==> src/rtl/reverb_sched.sv <==
// Sample-rate scheduler and wet/dry crossfade controller for the reverb datapath.
// Define REVERB_SCHED_FADE_EN for a gradual gain ramp; otherwise the gain switches hard.
module reverb_sched #(
  parameter int CLK_DIV    = 1042,
  parameter int TIMEOUT    = 512,
  parameter int FADE_SHIFT = 6
) (
  input  logic               clk_50m,
  input  logic               rst_n,
  input  logic               reverb_on,
  input  logic signed [15:0] src_sample,
  output logic               sample_tick,
  output logic signed [15:0] fx_signal_in,
  output logic               fx_ready_in,
  output logic               fx_reverb_on,
  input  logic signed [15:0] fx_signal_out,
  input  logic               fx_ready_out,
  output logic signed [15:0] dac_sample,
  output logic               dac_valid,
  output logic               err_timeout
);

  localparam int CW = $clog2(CLK_DIV);
  localparam int TW = $clog2(TIMEOUT + 1);
  localparam int AW = 16 + FADE_SHIFT + 2;
  localparam logic [FADE_SHIFT:0] M_G = (FADE_SHIFT + 1)'(1 << FADE_SHIFT);

  typedef enum logic [2:0] {S_IDLE, S_ISSUE, S_WAIT, S_MIX, S_OUT} state_t;

  state_t                  state_r, state_s;
  logic [CW-1:0]           count_r;
  logic [TW-1:0]           to_cnt_r;
  logic [FADE_SHIFT:0]     g_r, g_next_s, target_s;
  logic signed [15:0]      dry_r, wet_r, dac_next_s;
  logic signed [FADE_SHIFT+1:0] gw_s, gd_s;
  logic signed [AW-1:0]    acc_s, shr_s;
  logic                    fx_on_s, enter_issue_s, bypass_s, take_wet_s, timeout_s;

  // Free-running sample-rate divider; the tick is registered one count early.
  always_ff @(posedge clk_50m) begin
    if (!rst_n) begin
      count_r     <= '0;
      sample_tick <= 1'b0;
    end else begin
      count_r     <= (count_r == CW'(CLK_DIV - 1)) ? '0 : count_r + CW'(1);
      sample_tick <= (count_r == CW'(CLK_DIV - 2));
    end
  end

  // Wet-path enable and next gain; the fade build keeps the reverb alive until g drains.
  always_comb begin
    target_s = reverb_on ? M_G : '0;
`ifdef REVERB_SCHED_FADE_EN
    fx_on_s = reverb_on | (g_r != '0);
    if (g_r < target_s) begin
      g_next_s = g_r + (FADE_SHIFT + 1)'(1);
    end else if (g_r > target_s) begin
      g_next_s = g_r - (FADE_SHIFT + 1)'(1);
    end else begin
      g_next_s = g_r;
    end
`else
    fx_on_s  = reverb_on;
    g_next_s = target_s;
`endif
  end

  // Weighted mix; the weights sum to M so the shifted result always fits in 16 bits.
  always_comb begin
    gw_s       = signed'({1'b0, g_r});
    gd_s       = signed'({1'b0, M_G - g_r});
    acc_s      = AW'(wet_r) * AW'(gw_s) + AW'(dry_r) * AW'(gd_s);
    shr_s      = acc_s >>> FADE_SHIFT;
    dac_next_s = shr_s[15:0];
  end

  // FSM state register.
  always_ff @(posedge clk_50m) begin
    if (!rst_n) begin
      state_r <= S_IDLE;
    end else begin
      state_r <= state_s;
    end
  end

  // Next state and per-cycle datapath controls.
  always_comb begin
    state_s       = state_r;
    enter_issue_s = 1'b0;
    bypass_s      = 1'b0;
    take_wet_s    = 1'b0;
    timeout_s     = 1'b0;
    case (state_r)
      S_IDLE: begin
        if (sample_tick) begin
          if (fx_on_s) begin
            state_s       = S_ISSUE;
            enter_issue_s = 1'b1;
          end else begin
            state_s  = S_MIX;
            bypass_s = 1'b1;
          end
        end else begin
          state_s = S_IDLE;
        end
      end
      S_ISSUE, S_WAIT: begin
        if (fx_ready_out) begin
          state_s    = S_MIX;
          take_wet_s = 1'b1;
        end else if ((state_r == S_WAIT) && (to_cnt_r == TW'(TIMEOUT))) begin
          state_s   = S_MIX;
          timeout_s = 1'b1;
        end else begin
          state_s = S_WAIT;
        end
      end
      S_MIX:   state_s = S_OUT;
      S_OUT:   state_s = S_IDLE;
      default: state_s = S_IDLE;
    endcase
  end

  // Sample latches, reverb handshake, timeout tracking, gain and DAC outputs.
  always_ff @(posedge clk_50m) begin
    if (!rst_n) begin
      dry_r        <= '0;
      wet_r        <= '0;
      g_r          <= '0;
      to_cnt_r     <= '0;
      fx_signal_in <= '0;
      fx_ready_in  <= 1'b0;
      fx_reverb_on <= 1'b0;
      dac_sample   <= '0;
      dac_valid    <= 1'b0;
      err_timeout  <= 1'b0;
    end else begin
      fx_reverb_on <= fx_on_s;
      fx_ready_in  <= enter_issue_s;
      dac_valid    <= (state_r == S_MIX);
      if (state_r == S_IDLE && sample_tick) begin
        dry_r <= src_sample;
      end
      if (enter_issue_s) begin
        fx_signal_in <= src_sample;
        to_cnt_r     <= '0;
      end else if (state_r == S_ISSUE || state_r == S_WAIT) begin
        to_cnt_r <= to_cnt_r + TW'(1);
      end
      if (bypass_s) begin
        wet_r <= src_sample;
      end else if (take_wet_s) begin
        wet_r <= fx_signal_out;
      end else if (timeout_s) begin
        wet_r       <= dry_r;
        err_timeout <= 1'b1;
      end
      if (state_r == S_MIX) begin
        dac_sample <= dac_next_s;
      end
      if (state_r == S_OUT) begin
        g_r <= g_next_s;
      end
    end
  end

endmodule

==> config.mk <==
export PLATFORM = asap7
export DESIGN_NAME = reverb_sched
export DESIGN_NICKNAME = d
export VERILOG_FILES = /design/src/rtl/reverb_sched.sv
export SDC_FILE = /design/constraint.sdc
export NUM_CORES = 1
export LEC_CHECK = 0
export ABC_AREA = 1
export BUFFER_PORTS_ARGS = -buffer_cell BUFx4_ASAP7_75t_R
export CAP_MARGIN = 20
export CORE_MARGIN = 1.5
export CORE_UTILIZATION = 63
export CORNER = TC
export DETAILED_ROUTE_END_ITERATION = 16
export PLACE_DENSITY = 0.87
export SETUP_SLACK_MARGIN = 50.0
export SLEW_MARGIN = 40
export SYNTH_ARGS = -nofsm -noshare
export SYNTH_HDL_FRONTEND = slang
export SYNTH_SLANG_ARGS = --single-unit
export TNS_END_PERCENT = 100
==> constraint.sdc <==
# times in ps, capacitances in fF
create_clock -name clk_50m -period 820 [get_ports clk_50m]
set_input_delay 41 -clock clk_50m [delete_from_list [all_inputs] [get_ports clk_50m]]
set_output_delay 41 -clock clk_50m [all_outputs]
set_load 2 [all_outputs]
; ---- Word-level counts from Yosys, hierarchy flattened
; Index checks and enable logic that the tools add are counted.
[word_totals]
output_inout_bits = 37
register_bits = 100
wordCells = 58
inputBits = 36
[op_classes]
n_mul = 2
eq_ne = 7
n_mux = 20
bitwise = 3
addsub = 4
reduce_logical = 9
[op_table]
columns = operator, n
row1 = $mux 16, 3
row2 = $mul 16x8->22, 2
row3 = $add 22x22->22, 1
row4 = $eq 11x11->1 const B, 2
row5 = $mux 1, 13
row6 = $add 11x1->11 const B, 1
row7 = $add 10x1->10 const B, 1
row8 = $eq 10x10->1 const B, 1
row9 = $pmux 3 s3, 1
row10 = $mux 7, 1
row11 = $sub 7x7->7 const A, 1
row12 = $eq 3x2->1 const B, 2
row13 = $reduce_or 2->1, 3
row14 = $eq 3x1->1 const B, 1
row15 = $eq 3x3->1 const B, 1
row16 = $logic_not 3->1, 1
row17 = $mux 3, 1
row18 = $not 1->1, 3
row19 = $reduce_and 3->1, 1
row20 = $reduce_bool 3->1, 1
row21 = $logic_and 1x1->1, 2
row22 = $mux 2, 1
row23 = $logic_or 1x1->1, 1

; ---- Logic depth before layout (Yosys ltp)
; Gate-level depths: netlist of the first run.
[logic_depth]
depth_word = 8
mapped_depth = 10
depth_no_buf = 9

; ---- Least setup slack after synthesis of the first run
; Ideal clock, no wire load.
[synth_timing]
path_kind = reg2reg
from = reg state_r[2]
to = reg wet_r[6]
n_path_buf = 1
synth_period_minus_slack_ps = 314.3
stages_incl_launch_ff = 11
setup_ps = 20.1
required_time_ps = 799.9
t_arrival_ps = 294.2
slack_ps = 505.7
path_cell_list = DFFHQNx1 INVx3 NOR2x2 NAND2x2 NOR2x2 NOR2x2 OAI21x1 INVx4 BUFx12f NOR2x2 NOR2x2
[synth_between]
elab_chain_cells = 6
elab_cells_between_ends = 13
classes_between = 2 x eq/ne / 7 x mux / 4 x reduce/logical
[synth_rtl]
columns = element, line_no
row1 = from (decl), 30  ; state_t state_r, state_s;
row2 = from (signal assigned), 82  ; state_r <= state_s;
row3 = $eq 3x2->1, "93, 111"
row4 = $logic_and 1x1->1, 111  ; end else if ((state_r == S_WAIT) && (to_cnt_r == TW'(TIMEOUT))) begin
row5 = $mux 1, 111
row6 = $mux 1, 108  ; if (fx_ready_out) begin
row7 = $mux 1, 93  ; case (state_r)
row8 = $reduce_bool 3->1 (no line), n/a
row9 = to (signal assigned), 151  ; wet_r <= src_sample;
row10 = to (signal assigned), 153  ; wet_r <= fx_signal_out;
row11 = to (signal assigned), 155  ; wet_r <= dry_r;
row12 = to (decl), 34  ; logic signed [15:0] dry_r, wet_r, dac_next_s;
; Several ways; a longest one is shown, not always the timed one.
; A chain may end at the register's enable or synchronous reset.

; ---- Worst setup path after layout of the first run
[layout_timing]
from = reg state_r[2]
to = reg wet_r[1]
; The elaborated chain is that of the path after synthesis.

==> out/metrics.cfg, run 1 <==
[floorplanning]
die_y_um = 13.59
die_w_um = 13.59
die_area_um2 = 184.7
io_pins = 73
core-area_um2 = 108.0
num_rows = 38
start_util = 0.6538

[sta]
slew-limit-headroom = 0.4285
fin_crit_ps = 456.5
worstMarginPinSlew_ps = 182.9
finalHoldViolCount = 0
final-setup-viol-count = 0
skew_ps = 6.889
slew_violations = 0
fin_crit_sh = 0.5567
final.setup.tns_ps = 0
clock.fmax_mhz = 2191
rsz0062_at_grt = false
worst_slack_ps = 363.5

[worst_setup_path]
cpMostUsedCell = NOR2x2
timing.rr.end = wet_r[1]
crit_chain = INVx3, NOR2x2, NAND2x2, NOR2x2, NOR2x2, OAI21x1, INVx4, NOR2x1, NOR2x1
r2r_start = state_r[2]
max_stage_delay_ps = 85
cp_max_fo = 19
r2r_cells = 9
path_class = reg2reg
crit_path_end_kind = flip-flop
cp_slowest_cell = DFFHQNx1
startpoint_type = flip-flop
arrival_ps = 510
required_ps = 874
rrSetupSlack_ps = 364

[clock_network]
cts_inserted_buffers = 9
post-cts-setup-buffers = 0
cts_buffer_depth = 2
h-tree-depth = 3
path_clk_slew_ps = 42
cts_tree = built
cts_hold_buf = 16
cts.root.buffer_cell = BUFx2
clock_latency_ps = 69
cts_num_sinks = 94
ctsResizeCount = 0

[synthesis]
syn-cell-area_um2 = 70.64
yosysWarnings = 1
synth_nets = 599
ys_ff_latch = 94
synth_largest_area_cell = DFFHQNx1
ys_seq_area_frac = 0.3880
netlist_top_cells_area = DFFHQNx1 (39%), OAI21x1 (8.9%), OA21x2 (7.7%)
yosysUniqueCellTypes = 31
postSynthCellCount = 563
yosys.area.top_type_share = 0.3880
synth_area_per_cell_um2 = 0.1255

[run]
cap_violations = 0

[placed_design]
gp_congestion = 0.5233
dp_slack_ps = 371.2
place_hpwl_um = 975.6
portBuffers = 72

[cells_and_area]
num-fill-cells = 561
antenna_cells = 0
area_growth_pct = 14.80
multi_input_area_um2 = 36.51
nNetsFinal = 674
layout-drive-gt1-share = 0.3313
seqCellArea_um2 = 27.41

[drt]
drtIter0Drc = 92
drc = 0
first_pass_iters = 2
via_count = 4804
via_per_inst = 6.682
wl_per_cell_um = 1.776
finalWirelength_um = 1277
drtAntennaViolNets = 0

[pwr]
ir_drop_mv = 1.432
p_leak_nw = 84.81
p_per_area_mw_per_mm2 = 2703

[hold_path]
worstHoldStart = fx_ready_out
hp-class = in2reg
min_path_cells = 3
min_to = err_timeout

[grt]
grt_start_max_net_pins = 43
track_usage = 0.08840
grt_pass1_wl_um = 2120
grt_pass1_vias = 4622
overflow = 0

[status]
outcome = completed

==> kinds of logic (layout without fill, tap and decap cells) <==
family                 after synthesis  after routing  synth area share
AO/OA/AOI/OAI                      176            176            0.2702
XOR/XNOR                             4              4          0.009082
buffers and inverters              125            205           0.09515
flip-flops                          94             94            0.3880
AND/OR/NAND/NOR                    164            164            0.2376
==> metrics by stage <==
stage / total power [mW] / instance area [um^2] / hold slack (ps) / utilization / instances
6_report: 0.2192 / 81.09 / 9.580 / 0.7506 / 719
5_1_grt: 0.2246 / 81.09 / 4.635 / 0.7506 / 719
4_1_cts: 0.2198 / 80.73 / 6.227 / 0.7472 / 716
3_5_place_dp: 0.1539 / 78.09 / 63.00 / 0.7228 / 684
3_3_place_gp: 0.1537 / 77.81 / 62.52 / 0.7202 / 682
2_1_floorplan: 0.1476 / 70.64 / 51.43 / - / 563
==> registers in the layout, summed over array words and instances, names as in the netlist <==
| register | flops |
|---|---|
| dac_sample | 16 |
| dry_r | 16 |
| fx_signal_in | 16 |
| wet_r | 16 |
| count_r | 11 |
| to_cnt_r | 10 |
| state_r | 3 |
| dac_valid | 1 |
| err_timeout | 1 |
| fx_ready_in | 1 |
| fx_reverb_on | 1 |
| g_r | 1 |
| sample_tick | 1 |
==> critical path: cells and delay by family, from the launching register on <==
family / cells / cell delay [ps]
buf+inv: 2 / 93
simple gates: 6 / 189
flops: 1 / 85
compound gates: 1 / 68
==> power breakdown <==
part           switching [mW]  total, mW  internal, mW
combinational         0.00691     0.0140       0.00706
sequential           0.000301      0.135         0.135
clock                  0.0435     0.0702        0.0268
==> area by class of cell <==
| type | count | area share |
|---|---|---|
| clock buffer | 14 | 0.01636 |
| clock inverter | 2 | 0.001798 |
| inverter | 95 | 0.05250 |
| multi-input combinational | 344 | 0.4502 |
| sequential | 94 | 0.3380 |
| tap | 76 | 0.02733 |
| timing repair buffer | 94 | 0.1138 |
==> metal layers <==
metal,global-route usage,part of all wire,vias up,routed length [um]
M7,0,0,-,0
M6,0,0,0,0
M5,0.03800,0.056,0,71
M4,0.02132,0.079,72,101
M3,0.1836,0.50,262,637
M2,0.1872,0.36,2516,466
M1,-,-,1954,-
==> placed cells by master, fill, tap and decap left out, drive strengths merged <==
cell,instances
AO21,23
BUF,108
OA211,1
XOR2,2
AO32,16
OA21,53
AND2,14
OR3,2
NOR2,76
OAI21,54
AOI21,29
DFFHQN,94
OR4,2
XNOR2,2
NAND2,46
INV,97
OR2,2
NAND3,4
AND4,1
NOR3,7
AND3,10
==> synth_stat cells, drive strengths merged <==
library cell / number
OAI21: 54
AO32: 16
OA211: 1
OR4: 2
NOR3: 7
AND2: 14
XNOR2: 2
OA21: 53
OR2: 2
AND3: 10
DFFHQN: 94
NAND3: 4
XOR2: 2
INV: 95
BUF: 30
AOI21: 29
AND4: 1
OR3: 2
AO21: 23
NOR2: 76
NAND2: 46
==> worst max path at each step <==
stage / startpoint / endpoint / slack, ps
after floorplan: state_r[2] / wet_r[6] / 506
after global placement: state_r[2] / wet_r[5] / 389
after detailed placement: state_r[2] / wet_r[1] / 371
after CTS: state_r[2] / wet_r[1] / 365
after global routing: state_r[2] / wet_r[1] / 338
final: state_r[2] / wet_r[1] / 364
(Power assumes the default switching activity.)
==> run 2: changes to the inputs <==
--- a/config.mk
+++ b/config.mk
@@ -5,14 +5,14 @@
 export SDC_FILE = /design/constraint.sdc
 export NUM_CORES = 1
 export LEC_CHECK = 0
-export ABC_AREA = 1
+export ABC_AREA = 0
 export BUFFER_PORTS_ARGS = -buffer_cell BUFx4_ASAP7_75t_R
 export CAP_MARGIN = 20
 export CORE_MARGIN = 1.5
-export CORE_UTILIZATION = 63
+export CORE_UTILIZATION = 52
 export CORNER = TC
 export DETAILED_ROUTE_END_ITERATION = 16
-export PLACE_DENSITY = 0.87
+export PLACE_DENSITY = 0.78
 export SETUP_SLACK_MARGIN = 50.0
 export SLEW_MARGIN = 40
 export SYNTH_ARGS = -nofsm -noshare
==> constraint.sdc (replaced) <==
# times in ps, capacitances in fF
create_clock -name clk_50m -period 370 [get_ports clk_50m]
set_input_delay 18.5 -clock clk_50m [delete_from_list [all_inputs] [get_ports clk_50m]]
set_output_delay 18.5 -clock clk_50m [all_outputs]
set_load 2 [all_outputs]
==> run 2 against run 1 <==
- final cell count shrank 9.7%
- register-to-register slack worse by 300 ps
- combinational power rose by 100%
- utilization down 12 points
- critical endpoint is now wet_r[14]
- largest cell class unchanged
- largest power group unchanged
==> out/metrics.cfg, run 2 <==
[grt]
grt_pass1_wl_um = 1951
overflow = 0
grt_start_max_net_pins = 45
track_usage = 0.07523
grt_pass1_vias = 4047

[clock_network]
cts_tree = built
h-tree-depth = 3
cts_inserted_buffers = 9
clock_latency_ps = 64
cts_num_sinks = 94
cts.root.buffer_cell = BUFx4
cts_buffer_depth = 2
path_clk_slew_ps = 27

[synthesis]
synth_top_flop_cell = DFFHQNx1
yosys.area.top_type_share = 0.4302
yosys-top-cells-count = DFFHQNx1 (94), INVx1 (60), AO21x1 (34), NOR2x1 (33), OA211x2 (33)
synth_nets = 513
yosysUniqueCellTypes = 28
async_flop_share = 0
ys_seq_area_frac = 0.4302
netlist_top_cells_area = DFFHQNx1 (43%), OA211x2 (6.0%), AOI221x1 (5.1%)
synth_comb_area_leader = compound AO/OA/AOI/OAI gates
ys_ff_latch = 94
synth_compound_area_frac = 0.2675
synth_area_per_cell_um2 = 0.1336
yosysWarnings = 1
yosys.area_share.adder = 0
synth_largest_area_cell = DFFHQNx1
synth-xor-area-share = 0.02037
synth_simple_gate_area_frac = 0.1883
synth.most_common_cell = DFFHQNx1
syn-cell-area_um2 = 63.72
postSynthCellCount = 477

[sta]
slew-limit-headroom = 0.4815
rsz0062_at_grt = false
worstMarginPinSlew_ps = 165.9
clock.fmax_mhz = 3257
slew_violations = 0
worst_slack_ps = 63.02
fin_crit_sh = 0.8297
final-setup-viol-count = 0
skew_ps = 4.054
finalHoldViolCount = 0
fin_crit_ps = 307.0
final.setup.tns_ps = 0

[pwr]
p_leak_nw = 78.54
ir_drop_mv = 3.414
p_per_area_mw_per_mm2 = 6930

[floorplanning]
die_area_um2 = 197.9
core-area_um2 = 119.0
num_rows = 40
die_y_um = 14.07
io_pins = 73
start_util = 0.5355
die_w_um = 14.07

[drt]
wl_per_cell_um = 1.923
drtIter0Drc = 141
drc = 0
via_per_inst = 7.185
drtAntennaViolNets = 0
first_pass_iters = 4
via_count = 4663
finalWirelength_um = 1248

[worst_setup_path]
path_class = reg2reg
cp_slowest_cell = DFFHQNx1
crit_chain = BUFx3, AND5x1, AO21x1, NOR2x2, AOI221x1
arrival_ps = 355
crit_path_end_kind = flip-flop
startpoint_type = flip-flop
critPathBufInv = 1
cp_top_family = simple AND/OR/NAND/NOR gates
max_stage_delay_ps = 67
cp_max_fo = 25
required_ps = 418

[cells_and_area]
seqCellArea_um2 = 27.44
antenna_cells = 0
layout-drive-gt1-share = 0.3954
multi_input_area_um2 = 30.36
num-fill-cells = 607
final_common_cell = DFFHQNx1
final_cell_mix = DFFHQNx1 (92), BUFx4 (81), INVx1 (60)
final_cells = 649
nNetsFinal = 600
area_growth_pct = 18.37

[placed_design]
dp_slack_ps = 60.30
place_hpwl_um = 902.5
place_inst = 602
portBuffers = 72
gp_congestion = 0.5400

[status]
outcome = completed

[run]
cap_violations = 0

[hold_path]
hp-class = in2reg

-- run 2: path summary, 6_finish.rpt --
kind	to	start	cells past startpoint	slack (ps)
hold / removal	fx_signal_in[0]	src_sample[0]	3	3
hold reg to reg	fx_signal_in[0]	fx_signal_in[0]	2	63
setup reg to reg	wet_r[14]	state_r[2]	5	63
setup / recovery	wet_r[14]	state_r[2]	5	63
-- run 2: logic make-up after synthesis --
group | count (synthesis)
compound gates | 141
simple gates | 134
buf+inv | 100
flops | 94
xor+xnor | 8
-- run 2: timing repair --
| action | 4_1_cts | 5_1_grt |
|---|---|---|
| endpoints found under the setup margin | 0 | 12 |
| hold buffers | 17 | 14 |
| resized for setup | 0 | 3 |
| setup buffers | 0 | 0 |
| hold endpoints to repair | 16 | 14 |
-- run 2: stage by stage --
step / cell area (um^2) / power (mW) / util / hold WS [ps]
finish: 75.42 / 0.5227 / 0.6339 / 3.117
global route: 75.42 / 0.5329 / 0.6339 / 0.2714
CTS: 74.36 / 0.5207 / 0.6250 / 0.1372
detailed placement: 71.14 / 0.3364 / 0.5979 / 56.27
global placement: 71.14 / 0.3364 / 0.5979 / 55.94
floorplan: 63.71 / 0.3230 / - / 28.91
-- run 2: worst register-to-register path, stage delays in order (launching register included) --
cell and delay (ps):
DFFHQNx1 67, BUFx3 47, AND5x1 52, AO21x1 43, NOR2x2 51, AOI221x1 31
-- run 2: layer usage --
layer | GRT usage | vias up | wire length [um]
M1 | - | 1833 | -
M2 | 0.1732 | 2484 | 491
M3 | 0.1410 | 273 | 578
M4 | 0.01984 | 73 | 109
M5 | 0.03580 | 0 | 69
M6 | 0 | 0 | 0
M7 | 0 | - | 0
-- run 2: area by class of cell --
type | count | area share
repair buffers | 114 | 0.1402
multi-input cells | 283 | 0.4025
inverters | 62 | 0.03634
well taps | 80 | 0.03093
clock inverters | 3 | 0.003286
clock buffers | 13 | 0.02300
flip-flops and latches | 94 | 0.3638
-- run 2: report_power, final --
group	switching, mW	internal (mW)
sequential	0.00131	0.299
combinational	0.0128	0.0151
clock	0.101	0.0930
total	0.115	0.408
==> run 3: changes to the inputs <==
--- a/config.mk
+++ b/config.mk
@@ -9,10 +9,10 @@
 export BUFFER_PORTS_ARGS = -buffer_cell BUFx4_ASAP7_75t_R
 export CAP_MARGIN = 20
 export CORE_MARGIN = 1.5
-export CORE_UTILIZATION = 52
+export CORE_UTILIZATION = 58
 export CORNER = TC
 export DETAILED_ROUTE_END_ITERATION = 16
-export PLACE_DENSITY = 0.78
+export PLACE_DENSITY = 0.82
 export SETUP_SLACK_MARGIN = 50.0
 export SLEW_MARGIN = 40
 export SYNTH_ARGS = -nofsm -noshare
==> constraint.sdc (replaced) <==
# times in ps, capacitances in fF
create_clock -name clk_50m -period 300 [get_ports clk_50m]
set_input_delay 15 -clock clk_50m [delete_from_list [all_inputs] [get_ports clk_50m]]
set_output_delay 15 -clock clk_50m [all_outputs]
set_load 2 [all_outputs]
==> run 3 against run 2 <==
- critical path depth up 2
- first-iteration DRC count down 2.1%
- global-route usage rose by 1.6 points
- maximum frequency increased by 14%
- flip-flop and latch count stayed put
- routed wire length rose by 11%
- sequential power grew 23%
- utilization increased by 12 points
- largest cell class unchanged
- die area fell by 8.2%
==> out/metrics.cfg, run 3 (synthesized netlist as in run 2, its figures left out) <==
[clock_network]
cts_num_sinks = 94
cts_buffer_depth = 2
cts_inserted_buffers = 9
cts_tree = built
path_clk_slew_ps = 45
clock_latency_ps = 69
cts.root.buffer_cell = BUFx2
h-tree-depth = 3

[worst_setup_path]
required_ps = 352
crit_start = state_r[0]
crit_path_end = wet_r[14]
arrival_ps = 322
path_class = reg2reg
r2r_cells = 7
cp_max_fo = 7
r2r_start = state_r[0]
startpoint_type = flip-flop
rrSetupSlack_ps = 30
timing.rr.end = wet_r[14]
crit_path_end_kind = flip-flop

[status]
outcome = completed

[run]
cap_violations = 0

[floorplanning]
io_pins = 73
die_w_um = 13.48
num_rows = 38
die_y_um = 13.48
core-area_um2 = 106.9
die_area_um2 = 181.7
start_util = 0.5959

[sta]
final-setup-viol-count = 0
worstMarginPinSlew_ps = 157.3
slew-limit-headroom = 0.5086
rsz0062_at_grt = true
slew_violations = 0
worst_slack_ps = 29.95
fin_crit_ps = 270.1
finalHoldViolCount = 0
clock.fmax_mhz = 3703
final.setup.tns_ps = 0
fin_crit_sh = 0.9002
skew_ps = 6.987

[pwr]
ir_drop_mv = 3.622
p_leak_nw = 89.54
p_per_area_mw_per_mm2 = 7976

[grt]
overflow = 0
grt_pass1_vias = 4637
grt_pass1_wl_um = 2188
grt_start_max_net_pins = 46
track_usage = 0.09146

[cells_and_area]
antenna_cells = 0
area_growth_pct = 27.18
final_common_cell = DFFHQNx1
final_cell_mix = DFFHQNx1 (94), BUFx4 (72), BUFx2 (61)
layout-drive-gt1-share = 0.4637
nNetsFinal = 650

[placed_design]
gp_congestion = 0.5496
place_hpwl_um = 907.4
dp_slack_ps = 18.98
portBuffers = 72

[drt]
finalWirelength_um = 1380
first_pass_iters = 3
drtAntennaViolNets = 0
via_per_inst = 7.063
wl_per_cell_um = 1.986
via_count = 4909
drc = 0
drtIter0Drc = 138

[hold_path]
hp-class = in2reg

==> run 3: cell count changes in the layout (fill, tap and decap cells not counted), sizes merged <==
cell / previous run / this run
BUF: 127 / 178
OA21: 19 / 20
INV: 65 / 62
NOR2: 34 / 35
==> run 3: final cells by class <==
type / count / area (um^2)
clock buffer: 16 / 1.925
fill: 489 / 25.89
inverter: 62 / 2.814
multi-input combinational: 285 / 31.38
sequential: 94 / 27.41
tap: 76 / 2.216
timing repair buffer: 162 / 15.29
==> run 3: worst min-delay path by stage <==
stage | endpoint | slack, ps | from | depth (start not counted)
after detailed placement | fx_signal_in[13] | 52 | src_sample[13] | 2
after CTS | fx_signal_in[4] | 4 | src_sample[4] | 4
after global placement | fx_signal_in[13] | 52 | src_sample[13] | 2
after floorplan | fx_signal_in[0] | 25 | src_sample[0] | 1
after global routing | fx_signal_in[13] | 0.07 | src_sample[13] | 4
final | fx_signal_in[12] | 6 | src_sample[12] | 4
==> run 3: worst max-delay path: stages (launching register included) <==
cell and delay [ps]:
DFFHQNx1 76, BUFx3 31, XOR2x2 33, NAND2x2 24
BUFx12f 27, NOR2x2 10, AO221x1 32, AOI221x1 17
==> run 3: timing repair <==
action,CTS,global route
hold buffers,51,0
pin swaps,11,11
setup endpoints to repair,57,68
gates cloned,6,0
setup buffers,7,7
resized for setup,35,7
endpoints found under the hold margin,39,0
==> run 3: metal layers <==
| layer | track usage | routed length (um) | part of all wire | vias to the layer above |
|---|---|---|---|---|
| M6 | 0 | 0 | 0 | 0 |
| M7 | 0 | 0 | 0 | - |
| M5 | 0.03527 | 61 | 0.044 | 0 |
| M4 | 0.02930 | 164 | 0.12 | 58 |
| M1 | - | - | - | 1935 |
| M3 | 0.1801 | 646 | 0.47 | 343 |
| M2 | 0.2029 | 507 | 0.37 | 2573 |
==> run 3: metrics by stage <==
stage               utilization  total power, mW  cell area (um^2)  std cells  hold slack [ps]
floorplan                     -           0.3983             63.85        477            25.41
global placement         0.6737           0.4151             72.04        608            52.07
detailed placement       0.6737           0.4154             72.04        608            52.37
CTS                      0.7494           0.6446             80.13        688            4.092
global route             0.7578           0.6577             81.04        695          0.07198
finish                   0.7578           0.6463             81.04        695            5.758
==> run 3: power breakdown <==
part | internal (mW) | switching (mW)
Clock | 0.112 | 0.123
Combinational | 0.0231 | 0.0193
Sequential | 0.368 | 0.000584
Total | 0.503 | 0.143
